`config.mk`:
```
export PLATFORM = ihp-sg13g2
export DESIGN_NAME = alu_cmd_sequencer_flat
export DESIGN_NICKNAME = d
export VERILOG_FILES = /design/src/rtl/alu_pkg.sv /design/src/rtl/alu_cmd_sequencer_if.sv /design/src/rtl/alu_cmd_sequencer.sv /design/src/flat_wrapper.sv
export SDC_FILE = /design/constraint.sdc
export NUM_CORES = 1
export LEC_CHECK = 0
export ABC_CLOCK_PERIOD_IN_PS = 1300
export BUFFER_PORTS_ARGS = -buffer_cell sg13g2_buf_2
export CAP_MARGIN = 20
export CORE_ASPECT_RATIO = 0.7
export CORE_MARGIN = 20
export CORE_UTILIZATION = 38
export DETAILED_ROUTE_END_ITERATION = 10
export GPL_ROUTABILITY_DRIVEN = 1
export PLACE_DENSITY = 0.64
export SLEW_MARGIN = 10
export SYNTH_ARGS = -nofsm -noshare
export SYNTH_HDL_FRONTEND = slang
export SYNTH_SLANG_ARGS = --single-unit
```
`constraint.sdc`:
```
create_clock -name CLK -period 1.3 [get_ports CLK]
set_input_delay 0.195 -clock CLK [delete_from_list [all_inputs] [get_ports CLK]]
set_output_delay 0.195 -clock CLK [all_outputs]
set_load 0.05 [all_outputs]
```
`src/rtl/alu_pkg.sv`:
```
// Shared ALU definitions: sequencer FSM state encoding, ALU function codes
// and the default operand/function widths.
package alu_pkg;

  localparam int unsigned DEF_DATA_WIDTH = 8;
  localparam int unsigned DEF_FUN_WIDTH  = 4;

  // Sequencer FSM states (2-bit encoding)
  localparam logic [1:0] ST_IDLE  = 2'd0;
  localparam logic [1:0] ST_ISSUE = 2'd1;
  localparam logic [1:0] ST_WAIT  = 2'd2;
  localparam logic [1:0] ST_HOLD  = 2'd3;

  // ALU function codes
  localparam logic [3:0] ALU_ADD    = 4'b0000;
  localparam logic [3:0] ALU_SUB    = 4'b0001;
  localparam logic [3:0] ALU_MUL    = 4'b0010;
  localparam logic [3:0] ALU_DIV    = 4'b0011;
  localparam logic [3:0] ALU_AND    = 4'b0100;
  localparam logic [3:0] ALU_OR     = 4'b0101;
  localparam logic [3:0] ALU_NAND   = 4'b0110;
  localparam logic [3:0] ALU_NOR    = 4'b0111;
  localparam logic [3:0] ALU_XOR    = 4'b1000;
  localparam logic [3:0] ALU_XNOR   = 4'b1001;
  localparam logic [3:0] ALU_CMP_EQ = 4'b1010;
  localparam logic [3:0] ALU_CMP_GT = 4'b1011;
  localparam logic [3:0] ALU_CMP_LT = 4'b1100;
  localparam logic [3:0] ALU_SHR    = 4'b1101;
  localparam logic [3:0] ALU_SHL    = 4'b1110;

endpackage

```
`src/rtl/alu_cmd_sequencer_if.sv`:
```
// Bus bundle for alu_cmd_sequencer: command handshake, ALU drive/return and
// result handshake plus the completed-operation counter.
//   slave  : the sequencer side
//   master : the environment (controller + ALU + result consumer) side
interface alu_cmd_sequencer_if #(
  parameter int unsigned DATA_WIDTH = 8,
  parameter int unsigned FUN_WIDTH  = 4,
  parameter int unsigned CNT_WIDTH  = 16
);

  logic                  cmd_valid;
  logic                  cmd_ready;
  logic [FUN_WIDTH-1:0]  cmd_fun;
  logic [DATA_WIDTH-1:0] cmd_a;
  logic [DATA_WIDTH-1:0] cmd_b;
  logic [DATA_WIDTH-1:0] alu_a;
  logic [DATA_WIDTH-1:0] alu_b;
  logic [FUN_WIDTH-1:0]  alu_fun;
  logic                  alu_en;
  logic [DATA_WIDTH-1:0] alu_out;
  logic                  alu_out_valid;
  logic                  res_valid;
  logic                  res_ready;
  logic [DATA_WIDTH-1:0] res_data;
  logic                  res_err;
  logic [CNT_WIDTH-1:0]  op_count;

  modport slave (
    input  cmd_valid, cmd_fun, cmd_a, cmd_b, alu_out, alu_out_valid, res_ready,
    output cmd_ready, alu_a, alu_b, alu_fun, alu_en, res_valid, res_data, res_err,
           op_count
  );

  modport master (
    output cmd_valid, cmd_fun, cmd_a, cmd_b, alu_out, alu_out_valid, res_ready,
    input  cmd_ready, alu_a, alu_b, alu_fun, alu_en, res_valid, res_data, res_err,
           op_count
  );

endinterface

```
`src/rtl/alu_cmd_sequencer.sv`:
```
// alu_cmd_sequencer: issues one command at a time to the shared ALU and
// returns its result on a valid/ready handshake.
// Ports:
//   CLK  - system clock, rising edge
//   RST  - asynchronous active-low reset
//   bus  - alu_cmd_sequencer_if.slave: cmd_* handshake in, alu_* drive out,
//          alu_out/alu_out_valid back, res_* handshake out, op_count out
// Optional feature: define ALU_SEQ_DIV0_CHECK_EN to short-circuit a divide
// by zero to an error result without touching the ALU.
module alu_cmd_sequencer
  import alu_pkg::*;
#(
  parameter int unsigned DATA_WIDTH  = DEF_DATA_WIDTH,
  parameter int unsigned FUN_WIDTH   = DEF_FUN_WIDTH,
  parameter int unsigned TIMEOUT_CYC = 4,
  parameter int unsigned CNT_WIDTH   = 16
) (
  input logic CLK,
  input logic RST,
  alu_cmd_sequencer_if.slave bus
);

  localparam int unsigned TCNT_WIDTH = $clog2(TIMEOUT_CYC) + 1;

  logic [1:0]            state_q,     state_d;
  logic                  cmd_ready_q, cmd_ready_d;
  logic [DATA_WIDTH-1:0] alu_a_q,     alu_a_d;
  logic [DATA_WIDTH-1:0] alu_b_q,     alu_b_d;
  logic [FUN_WIDTH-1:0]  alu_fun_q,   alu_fun_d;
  logic                  alu_en_q,    alu_en_d;
  logic                  res_valid_q, res_valid_d;
  logic [DATA_WIDTH-1:0] res_data_q,  res_data_d;
  logic                  res_err_q,   res_err_d;
  logic [CNT_WIDTH-1:0]  op_count_q,  op_count_d;
  logic [TCNT_WIDTH-1:0] tcnt_q,      tcnt_d;

  // State and registered outputs
  always_ff @(posedge CLK or negedge RST) begin
    if (!RST) begin
      state_q     <= ST_IDLE;
      cmd_ready_q <= 1'b1;
      alu_a_q     <= '0;
      alu_b_q     <= '0;
      alu_fun_q   <= '0;
      alu_en_q    <= 1'b0;
      res_valid_q <= 1'b0;
      res_data_q  <= '0;
      res_err_q   <= 1'b0;
      op_count_q  <= '0;
      tcnt_q      <= '0;
    end else begin
      state_q     <= state_d;
      cmd_ready_q <= cmd_ready_d;
      alu_a_q     <= alu_a_d;
      alu_b_q     <= alu_b_d;
      alu_fun_q   <= alu_fun_d;
      alu_en_q    <= alu_en_d;
      res_valid_q <= res_valid_d;
      res_data_q  <= res_data_d;
      res_err_q   <= res_err_d;
      op_count_q  <= op_count_d;
      tcnt_q      <= tcnt_d;
    end
  end

  // Next-state and next-output logic
  always_comb begin
    state_d     = state_q;
    cmd_ready_d = cmd_ready_q;
    alu_a_d     = alu_a_q;
    alu_b_d     = alu_b_q;
    alu_fun_d   = alu_fun_q;
    alu_en_d    = 1'b0;
    res_valid_d = res_valid_q;
    res_data_d  = res_data_q;
    res_err_d   = res_err_q;
    op_count_d  = op_count_q;
    tcnt_d      = tcnt_q;

    case (state_q)
      ST_IDLE: begin
        if (bus.cmd_valid && cmd_ready_q) begin
          alu_fun_d   = bus.cmd_fun;
          alu_a_d     = bus.cmd_a;
          alu_b_d     = bus.cmd_b;
          cmd_ready_d = 1'b0;
`ifdef ALU_SEQ_DIV0_CHECK_EN
          if (bus.cmd_fun == FUN_WIDTH'(ALU_DIV) && bus.cmd_b == '0) begin
            state_d     = ST_HOLD;
            res_valid_d = 1'b1;
            res_data_d  = '0;
            res_err_d   = 1'b1;
          end else begin
            state_d  = ST_ISSUE;
            alu_en_d = 1'b1;
          end
`else
          state_d  = ST_ISSUE;
          alu_en_d = 1'b1;
`endif
        end
      end

      // alu_en is high for this single cycle
      ST_ISSUE: begin
        tcnt_d  = '0;
        state_d = ST_WAIT;
      end

      // Wait for the ALU, giving up after TIMEOUT_CYC cycles in this state
      ST_WAIT: begin
        if (bus.alu_out_valid) begin
          res_data_d  = bus.alu_out;
          res_err_d   = 1'b0;
          res_valid_d = 1'b1;
          state_d     = ST_HOLD;
        end else if (tcnt_q == TCNT_WIDTH'(TIMEOUT_CYC - 1)) begin
          res_data_d  = '0;
          res_err_d   = 1'b1;
          res_valid_d = 1'b1;
          state_d     = ST_HOLD;
        end else begin
          tcnt_d = tcnt_q + TCNT_WIDTH'(1);
        end
      end

      ST_HOLD: begin
        if (bus.res_ready) begin
          res_valid_d = 1'b0;
          op_count_d  = op_count_q + CNT_WIDTH'(1);
          cmd_ready_d = 1'b1;
          state_d     = ST_IDLE;
        end
      end

      default: begin
        state_d     = ST_IDLE;
        cmd_ready_d = 1'b1;
        res_valid_d = 1'b0;
      end
    endcase
  end

  assign bus.cmd_ready = cmd_ready_q;
  assign bus.alu_a     = alu_a_q;
  assign bus.alu_b     = alu_b_q;
  assign bus.alu_fun   = alu_fun_q;
  assign bus.alu_en    = alu_en_q;
  assign bus.res_valid = res_valid_q;
  assign bus.res_data  = res_data_q;
  assign bus.res_err   = res_err_q;
  assign bus.op_count  = op_count_q;

endmodule

```
`src/flat_wrapper.sv`:
```
// flat-port wrapper written by rule: the top's interface ports become plain ports
module alu_cmd_sequencer_flat import alu_pkg::*;
#(
  parameter int unsigned DATA_WIDTH  = DEF_DATA_WIDTH,
  parameter int unsigned FUN_WIDTH   = DEF_FUN_WIDTH,
  parameter int unsigned TIMEOUT_CYC = 4,
  parameter int unsigned CNT_WIDTH   = 16
)
  (CLK, RST, bus_cmd_valid, bus_cmd_fun, bus_cmd_a, bus_cmd_b, bus_alu_out, bus_alu_out_valid, bus_res_ready, bus_cmd_ready, bus_alu_a, bus_alu_b, bus_alu_fun, bus_alu_en, bus_res_valid, bus_res_data, bus_res_err, bus_op_count);
  alu_cmd_sequencer_if #(.DATA_WIDTH(DATA_WIDTH), .FUN_WIDTH(FUN_WIDTH), .CNT_WIDTH(CNT_WIDTH)) bus_i ();
  input logic CLK;
  input logic RST;
  input wire logic [$bits(bus_i.cmd_valid)-1:0] bus_cmd_valid;
  input wire logic [$bits(bus_i.cmd_fun)-1:0] bus_cmd_fun;
  input wire logic [$bits(bus_i.cmd_a)-1:0] bus_cmd_a;
  input wire logic [$bits(bus_i.cmd_b)-1:0] bus_cmd_b;
  input wire logic [$bits(bus_i.alu_out)-1:0] bus_alu_out;
  input wire logic [$bits(bus_i.alu_out_valid)-1:0] bus_alu_out_valid;
  input wire logic [$bits(bus_i.res_ready)-1:0] bus_res_ready;
  output wire logic [$bits(bus_i.cmd_ready)-1:0] bus_cmd_ready;
  output wire logic [$bits(bus_i.alu_a)-1:0] bus_alu_a;
  output wire logic [$bits(bus_i.alu_b)-1:0] bus_alu_b;
  output wire logic [$bits(bus_i.alu_fun)-1:0] bus_alu_fun;
  output wire logic [$bits(bus_i.alu_en)-1:0] bus_alu_en;
  output wire logic [$bits(bus_i.res_valid)-1:0] bus_res_valid;
  output wire logic [$bits(bus_i.res_data)-1:0] bus_res_data;
  output wire logic [$bits(bus_i.res_err)-1:0] bus_res_err;
  output wire logic [$bits(bus_i.op_count)-1:0] bus_op_count;
  assign bus_i.cmd_valid = bus_cmd_valid;
  assign bus_i.cmd_fun = bus_cmd_fun;
  assign bus_i.cmd_a = bus_cmd_a;
  assign bus_i.cmd_b = bus_cmd_b;
  assign bus_i.alu_out = bus_alu_out;
  assign bus_i.alu_out_valid = bus_alu_out_valid;
  assign bus_i.res_ready = bus_res_ready;
  assign bus_cmd_ready = bus_i.cmd_ready;
  assign bus_alu_a = bus_i.alu_a;
  assign bus_alu_b = bus_i.alu_b;
  assign bus_alu_fun = bus_i.alu_fun;
  assign bus_alu_en = bus_i.alu_en;
  assign bus_res_valid = bus_i.res_valid;
  assign bus_res_data = bus_i.res_data;
  assign bus_res_err = bus_i.res_err;
  assign bus_op_count = bus_i.op_count;
  alu_cmd_sequencer #(.DATA_WIDTH(DATA_WIDTH), .FUN_WIDTH(FUN_WIDTH), .TIMEOUT_CYC(TIMEOUT_CYC), .CNT_WIDTH(CNT_WIDTH)) u_core (.CLK(CLK), .RST(RST), .bus(bus_i));
endmodule
```
### Word-level counts from Yosys, hierarchy flattened

Cells that the tools add are included.

| word-level totals | value |
|---|---|
| register bits | 53 |

| cells by class | value |
|---|---|
| add/sub/neg operators | 2 |
| eq/ne operators | 9 |
| muxes and demuxes | 20 |
| reductions and logical operators | 13 |

Operators with widths:

| operator | count |
|---|---|
| adder 16 x 1 -> 16 bit, second input constant | 1 |
| two-way mux 8 bit | 2 |
| AND reduction 3 bit | 4 |
| two-way mux 1 bit | 8 |
| two-way mux 2 bit | 4 |
| one-hot mux 2 bit (4 select lines) | 1 |
| nonzero test 2 bit | 4 |
| two-way mux 3 bit | 2 |
| inequality test 2 bit, second input constant | 3 |
| one-hot mux 3 bit (2 select lines) | 1 |
| AND reduction 2 bit | 3 |
| equality test 2 bit, second input constant | 2 |
| one-hot mux 1 bit (2 select lines) | 2 |
| adder 3 x 1 -> 3 bit, second input constant | 1 |
| equality test 3 x 2 -> 1 bit, second input constant | 1 |
| inequality test 3 x 2 -> 1 bit, second input constant | 1 |
| equality test 2 x 1 -> 1 bit, second input constant | 1 |
| logical NOT 2 bit | 1 |
| inequality test 2 x 1 -> 1 bit, second input constant | 1 |
| logical AND 1 bit | 1 |

### Depth between registers and ports, before layout

Gate-level depths: netlist of run 1.

| depth | value |
|---|---|
| depth in word-level cells | 4 |
| gate-level depth with buffers | 6 |

### Worst setup path before layout of run 1

OpenSTA, ideal clock, no wires.

| timing | value |
|---|---|
| path kind | reg-to-reg |
| from | register u_core.op_count_q[0] (netlist: u_core.bus.op_count[0]) |
| to | register u_core.op_count_q[9] (netlist: u_core.bus.op_count[9]) |
| data arrival time | 1.134 ns |
| required time | 1.170 ns |
| slack | 0.036 ns |
| stages on the path, launching flop included | 5 |
| path through | dfrbpq_1 > nand4_1 > nor3_2 > nand4_1 > xnor2_1 |

| between the ends | value |
|---|---|
| word-level cells in the longest chain between the ends | 1 |

Ends and longest elaborated chain:

| what | RTL line | source |
|---|---|---|
| start: declaration | alu_cmd_sequencer.sv:34 | `logic [CNT_WIDTH-1:0] op_count_q, op_count_d;` |
| start signal: assignment | alu_cmd_sequencer.sv:61 | `op_count_q <= op_count_d;` |
| adder 16 x 1 -> 16 bit | alu_cmd_sequencer.sv:130 | `op_count_d = op_count_q + CNT_WIDTH'(1);` |

Every way passes these cells.
A chain may end at the register's enable or synchronous reset.

### Worst setup path in the final report of run 1

| timing | value |
|---|---|
| from | register u_core.state_q[0] |
| to | register u_core.op_count_q[9] (netlist: u_core.bus.op_count[9]) |

| between the ends | value |
|---|---|
| word-level cells in the longest chain between the ends | 2 |

Ends and longest elaborated chain:

| what | RTL line | source |
|---|---|---|
| start: declaration | alu_cmd_sequencer.sv:25 | `logic [1:0] state_q, state_d;` |
| start signal: assignment | alu_cmd_sequencer.sv:52 | `state_q <= state_d;` |
| equality test 2 bit | alu_cmd_sequencer.sv:80 | `case (state_q)` |
| AND reduction 2 bit (no source line) | -- |  |

Every way passes these cells.

==> results of run 1 <==
[registers in the layout (all words and copies together), names as in the netlist, 2 cells and up]
| name | count |
|---|---|
| u_core.bus.alu_a | 8 |
| u_core.bus.alu_b | 8 |
| u_core.bus.alu_fun | 4 |
| u_core.tcnt_q | 3 |
| u_core.bus.res_data | 8 |
| u_core.bus.op_count | 16 |
| u_core.state_q | 2 |
[repair_timing]
item,CTS,global route
setup buffers,0,3
endpoints found under the setup margin,0,1
endpoints found under the hold margin,0,0
[routing by layer]
| layer | GRT usage | up-vias | routed length, um |
|---|---|---|---|
| Metal5 | 0 | - | 0 |
| Metal4 | 0 | 0 | 9 |
| Metal3 | 0.08961 | 4 | 3642 |
| Metal2 | 0.1237 | 691 | 4045 |
| Metal1 | - | 849 | - |
[final cells by class]
class / count / area share
clock buffer: 9 / 0.02632
inverter: 7 / 0.007675
timing repair buffer: 105 / 0.1842
sequential: 53 / 0.5230
multi-input combinational: 103 / 0.2555
clock inverter: 3 / 0.003289
[worst reg2reg max path: cells and delay by family, from the launching register on]
kind / cells / stage delay, ns
buffers and inverters: 1 / 0.15
and+or+nand+nor: 3 / 0.56
DFF: 1 / 0.25
xor gates and xnor gates: 1 / 0.12
[cell usage in the layout, fill, tap and decap left out]
cell | synthesis | final
nor2b_1 | 3 | 3
a21oi_1 | 8 | 8
nand2b_1 | 1 | 1
inv_1 | 7 | 10
xnor2_1 | 13 | 13
nor4_2 | 1 | 1
nor2_1 | 4 | 4
and3_1 | 1 | 1
buf_4 | 0 | 9
buf_1 | 4 | 21
nand3_1 | 5 | 5
nand2_1 | 9 | 9
a21o_1 | 9 | 9
nor3_1 | 1 | 1
a221oi_1 | 1 | 1
dfrbpq_1 | 53 | 53
nand4_1 | 7 | 7
buf_2 | 0 | 84
mux2_1 | 20 | 20
nand3b_1 | 1 | 1
o21ai_1 | 4 | 4
and2_1 | 9 | 9
and4_1 | 2 | 2
nor3_2 | 1 | 1
xor2_1 | 3 | 3
[through the flow]
step	area [um2]	instances	utilization	setup WS [ns]	total power, W
after floorplan	3979	169	-	0.03586	0.004721
after global placement	4795	265	0.4955	0.1365	0.005324
after detailed placement	4795	265	0.4955	0.1026	0.005341
after CTS	4942	277	0.5107	0.1199	0.005933
after global routing	4964	280	0.5129	0.01827	0.006136
final	4964	280	0.5129	0.1324	0.005869
[cell families (layout without fill, tap and decap cells)]
logic type	count (synthesis)	count (layout)	synth area share
flip-flops	53	53	0.6525
AND/OR/NAND/NOR	45	45	0.1094
AO/OA/AOI/OAI	22	22	0.05974
multiplexers	20	20	0.09120
XOR/XNOR	16	16	0.05837
buffers and inverters	13	124	0.02873
[power by group]
part           switching [W]  internal [W]  total (W)
Combinational        0.00132      0.000703    0.00203
Clock               0.000330      0.000262   0.000592
Sequential          0.000228       0.00302    0.00325
Total                0.00188       0.00399    0.00587
[synth_stat cells, types with 4 or more instances]
cell type	count	area, um2
nor2_1	4	29.03
and2_1	9	81.65
a21oi_1	8	72.58
xnor2_1	13	188.7
nand2_1	9	65.32
a21o_1	9	114.3
mux2_1	20	362.9
nand3_1	5	45.36
buf_1	4	29.03
o21ai_1	4	36.29
inv_1	7	38.10
dfrbpq_1	53	2596
nand4_1	7	76.20
[worst paths after layout]
kind,from,end,slack [ns],cells past startpoint
min,bus_cmd_valid,u_core.bus.cmd_ready,0.15,3
min in group asynchronous,RST,u_core.bus.res_valid,0.27,2
max reg2reg,u_core.state_q[0],u_core.bus.op_count[9],0.13,5
max,u_core.state_q[0],u_core.bus.op_count[9],0.13,5
max in group asynchronous,RST,u_core.bus.alu_b[7],0.73,3
min reg2reg,u_core.bus.op_count[15],u_core.bus.op_count[15],0.29,1
==> impl_metrics.csv, run 1 <==
group,metric,value,unit
floorplan,die_y,125.6,um
clocking,clk_latency,0.23,ns
sta,setup_viol,0,
floorplan,core,9678,um2
setup_path,crit_buf_inv,1,
yosys,synth_area_per_cell,23.54,um2
setup_path,path_cells,"nand4_1 -> buf_1 -> nor3_2 -> nand4_1 -> xnor2_1",
yosys,synth-seq-cells,53,
clocking,cts_hold_buffers,0,
clocking,path_clk_slew,0.05,ns
clocking,htree_num_levels,3,
finish,syn2layout_area_growth,24.76,%
place,dp_hpwl,6145,um
power,vdd_drop_max,11.19,mV
floorplan,rows,21,
yosys,yosysWarnings,1,
global_routing,antenna_found_initial,0,
detailed_routing,drt_iter0_markers,56,
detailed_routing,detail-route-antenna-nets,0,
sta,min_period,1.168,ns
finish,multi_input_area,1268,um2
floorplan,die_area,20390,um2
setup_path,cp_top_family,"simple AND/OR/NAND/NOR gates",
sta,fanout_violations,0,
global_routing,grt_max_degree,9,
global_routing,grt_util_all_layers,0.05235,
detailed_routing,wirelength,7697,um
yosys,synth_cell_types,24,
sta,relSlewSlack,0.9051,
sta,slew_viol_final,0,
setup_path,cpPeakStageDelay,0.25,ns
floorplan,nWellTaps,0,
finish,insertedDiodeCount,0,
floorplan,die_w,162.3,um
power,leakage,325.2,nW
yosys,netlist_instances,169,
finish,nNetsFinal,312,
yosys,synth_nets,202,
clocking,ctsResizeCount,0,
setup_path,critPathRequiredTime,1.42,ns
setup_path,startpoint_type,"register",
yosys,syn_area,3979,um2
clocking,numCtsBuffers,9,
sta,fin_worst_skew,0.002322,ns
global_routing,grt_pass1_vias,1727,
detailed_routing,vias,1544,
status,status,"completed",
setup_path,crit_type,"register to register",
global_routing,grt_pass1_wl,11590,um
floorplan,initial_core_util,0.4111,
sta,final_hold_viol_count,0,
sta,grt_setup_unrepaired,"no",
detailed_routing,first_pass_iters,3,
floorplan,ios,81,
clocking,cts.path.max_buffers,2,
clocking,cts_tree,"done",
yosys,synth-main-ff-cell,"dfrbpq_1",
yosys,yosysSeqAreaShare,0.6525,
global_routing,grt_overflow,0,
setup_path,arrival,1.29,ns
finish,fill_cells,536,
place,gp_congestion,0.5378,
place,portBuffers,80,
power,cellPowerDensity,1182,nW/um2
sta,tns,0,ns
setup_path,endpoint_kind,"register",
detailed_routing,vias_per_cell,5.514,
sta,fin_crit_sh,0.8982,
sta,worstMarginPinSlew,0.2379,ns
worst_hold_path,hp-class,"input pin to register",
finish,drive_above_1_share,0.3393,
setup_path,slowest_stage,"dfrbpq_1",
detailed_routing,drc_errors,0,
clocking,root_buffer,"buf_4",
finish,seq_area,2596,um2
sta,fmax,856.4,MHz
sta,holdWs,0.1466,ns
job,maxCapViolations,0,
setup_path,crit_top_cell,"nand4_1",
setup_path,worst-path-max-fanout,7,
detailed_routing,wl_per_cell,27.49,um
clocking,clock-sinks,53,
No activity file was read; power rests on OpenSTA's default activity.
==> run 2: changes to the inputs <==
--- a/config.mk
+++ b/config.mk
@@ -5,15 +5,17 @@
 export SDC_FILE = /design/constraint.sdc
 export NUM_CORES = 1
 export LEC_CHECK = 0
+export ABC_AREA = 1
 export ABC_CLOCK_PERIOD_IN_PS = 1300
 export BUFFER_PORTS_ARGS = -buffer_cell sg13g2_buf_2
 export CAP_MARGIN = 20
 export CORE_ASPECT_RATIO = 0.7
 export CORE_MARGIN = 20
-export CORE_UTILIZATION = 38
+export CORE_UTILIZATION = 51
+export CTS_BUF_LIST = sg13g2_buf_8
 export DETAILED_ROUTE_END_ITERATION = 10
 export GPL_ROUTABILITY_DRIVEN = 1
-export PLACE_DENSITY = 0.64
+export PLACE_DENSITY = 0.83
 export SLEW_MARGIN = 10
 export SYNTH_ARGS = -nofsm -noshare
 export SYNTH_HDL_FRONTEND = slang
==> impl_metrics.csv, run 2 <==
group,metric,value,unit
detailed_routing,wirelength,7568,um
clocking,cts_tree,"done",
yosys,synth-seq-cells,53,
clocking,htree_num_levels,3,
setup_path,slowest_stage,"dfrbpq_2",
power,p_sw,0.001972,W
setup_path,timing.rr.end,"u_core.bus.op_count[15]",
yosys,synth_most_common_cell,"dfrbpq_1",
setup_path,cpPeakStageDelay,0.20,ns
yosys,yosys.area.top_type_share,0.6737,
setup_path,crit_buf_inv,0,
setup_path,arrival,1.35,ns
power,p_int,0.004248,W
floorplan,die_area,16220,um2
setup_path,crit_type,"register to register",
clocking,root_buffer,"buf_8",
power,cellPowerDensity,1247,nW/um2
sta,fin_crit_sh,0.9943,
worst_hold_path,hp-class,"input pin to register",
power,switching_share,0.3170,
setup_path,startpoint_type,"register",
finish,drive_above_1_share,0.3643,
clocking,clock-sinks,53,
yosys,synth_commonest_cells,"dfrbpq_1 (53), inv_1 (27), mux2_1 (21)",
power,sequentialPowerShare,0.527,
yosys,synth_comb_area_leader,"multiplexers",
setup_path,crit_start,"u_core.state_q[0]",
yosys,synth_cell_types,17,
sta,final_hold_viol_count,0,
place,gp_congestion,0.5474,
power,vdd_drop_max,19.93,mV
clocking,numCtsBuffers,9,
sta,setup_viol,0,
finish,nNetsFinal,322,
job,maxCapViolations,0,
sta,tns,0,ns
detailed_routing,drt_iter0_markers,58,
power,p_comb_frac,0.328,
yosys,yosys.area.top_type,"dfrbpq_1",
power,pwr-share-clk,0.145,
setup_path,cp.depth,8,
sta,slew_viol_final,0,
status,status,"completed",
detailed_routing,drc_errors,0,
floorplan,nWellTaps,0,
yosys,yosysWarnings,1,
setup_path,r2r-start,"u_core.state_q[0]",
setup_path,cp_top_family,"simple AND/OR/NAND/NOR gates",
yosys,syn_area,3854,um2
detailed_routing,vias_per_cell,5.320,
floorplan,ios,81,
sta,grt_setup_unrepaired,"yes",
detailed_routing,wl_per_cell,26.01,um
yosys,synth_area_per_cell,21.65,um2
global_routing,antenna_found_initial,0,
finish,post-route-util,0.7068,
sta,relSlewSlack,0.9047,
sta,fanout_violations,0,
power,leakage,162.1,nW
finish,mostFrequentLayoutCell,"buf_2",
global_routing,grt_util_all_layers,0.06518,
global_routing,grt_overflow,0,
finish,layout_common_cells,"buf_2 (84), dfrbpq_1 (46), inv_1 (31), mux2_1 (21), buf_1 (19)",
setup_path,endpoint_kind,"register",
floorplan,core,7054,um2
finish,syn2layout_area_growth,29.38,%
sta,min_period,1.293,ns
setup_path,critPathRequiredTime,1.35,ns
floorplan,die_y,112.7,um
place,dp_hpwl,5975,um
yosys,synth_nets,211,
yosys,synth-main-ff-cell,"dfrbpq_1",
global_routing,grt_max_degree,9,
yosys,netlist_instances,178,
yosys,synth-compound-area-share,0.05650,
setup_path,rrSetupSlack,0.007,ns
floorplan,initial_core_util,0.5463,
setup_path,path_cells,"nand2_2 -> nor2_2 -> nand3_1 -> nor3_2 -> nand4_1 -> nor3_2 -> nand3_1 -> xnor2_1",
floorplan,rows,18,
detailed_routing,detail-route-antenna-nets,0,
clocking,path_clk_slew,0.03,ns
detailed_routing,vias,1548,
yosys,synth.area.mux_share,0.09887,
sta,fin_worst_skew,0.003990,ns
sta,worstMarginPinSlew,0.2389,ns
yosys,synthSimpleGateAreaFrac,0.08945,
setup_path,worst-path-max-fanout,5,
setup_path,rr_worst_depth,8,
clocking,cts_hold_buffers,0,
yosys,yosysSeqAreaShare,0.6737,
floorplan,die_w,143.9,um
yosys,synthXorXnorAreaFrac,0.03766,
global_routing,grt_pass1_wl,11170,um
finish,insertedDiodeCount,0,
global_routing,grt_pass1_vias,1660,
yosys,synthTopCellsByArea,"dfrbpq_1 (67%), mux2_1 (9.9%), inv_1 (3.8%)",
finish,largest_register_ffs,16,
clocking,cts.path.max_buffers,2,
place,portBuffers,80,
setup_path,timing.critical_path.to,"u_core.bus.op_count[15]",
detailed_routing,first_pass_iters,4,
clocking,clk_latency,0.18,ns
sta,fmax,773.6,MHz
==> run 2: per-stage QoR <==
stage          std cells  cell area, um2  hold WS, ns  worst slack, ns  total power (W)
3_3_place_gp         272            4699       0.2709           0.1132         0.005262
6_report             291            4986       0.1922         0.007345         0.006219
3_5_place_dp         272            4699       0.2689          0.02712         0.005304
5_1_grt              291            4986       0.1797         -0.08466         0.006469
4_1_cts              285            4933       0.1816          0.02211         0.006216
2_1_floorplan        178            3866       0.2585          -0.1517         0.004646
==> run 2: metal layers <==
metal	track usage	wire, um	vias up
Metal5	0	3	-
Metal4	0.0005792	61	2
Metal3	0.1168	3869	16
Metal2	0.1462	3633	694
Metal1	-	-	836
==> run 2: timing repair <==
| action | CTS | global route |
|---|---|---|
| setup buffers | 0 | 6 |
| resized for setup | 0 | 4 |
| setup endpoints to repair | 0 | 5 |
==> run 2: how the worst min path moves through the flow <==
| stage | start | endpoint | cells after the start | slack [ns] |
|---|---|---|---|---|
| final | bus_alu_out[2] | u_core.bus.res_data[2] | 3 | 0.19 |
| after detailed placement | u_core.tcnt_q[2] | u_core.tcnt_q[2] | 1 | 0.27 |
| after global routing | bus_alu_out[2] | u_core.bus.res_data[2] | 3 | 0.18 |
| after floorplan | u_core.tcnt_q[2] | u_core.tcnt_q[2] | 1 | 0.26 |
| after global placement | u_core.tcnt_q[2] | u_core.tcnt_q[2] | 1 | 0.27 |
| after CTS | bus_alu_out[6] | u_core.bus.res_data[6] | 3 | 0.18 |
==> run 2: cells by family (layout without fill, tap and decap cells) <==
family                 after synthesis  in the layout
AND/OR/NAND/NOR                     40             40
flip-flops                          53             53
multiplexers                        21             21
XOR/XNOR                            10             10
AO/OA/AOI/OAI                       24             24
buffers and inverters               30            143
==> run 2: power groups by stage <==
stage | sequential [W] | clock, W | combinational, W
finish | 0.00327 | 0.000903 | 0.00204
floorplan | 0.00412 | 0 | 0.000524
CTS | 0.00328 | 0.000911 | 0.00203
detailed placement | 0.00329 | 0 | 0.00201
global placement | 0.00326 | 0 | 0.00200
global route | 0.00333 | 0.000970 | 0.00217
==> run 2: layout make-up <==
class	count	area, um2
multi-input combinational	95	1096
fill	331	2068
timing repair buffer	103	899.9
clock buffer	9	212.3
clock inverter	4	21.77
sequential	53	2609
inverter	27	147.0
==> run 2: worst reg2reg max path: stages (launching register included) <==
cell      delay, ns
dfrbpq_2       0.20
nand2_2        0.06
nor2_2         0.07
nand3_1        0.13
nor3_2         0.10
nand4_1        0.17
nor3_2         0.18
nand3_1        0.14
xnor2_1        0.12
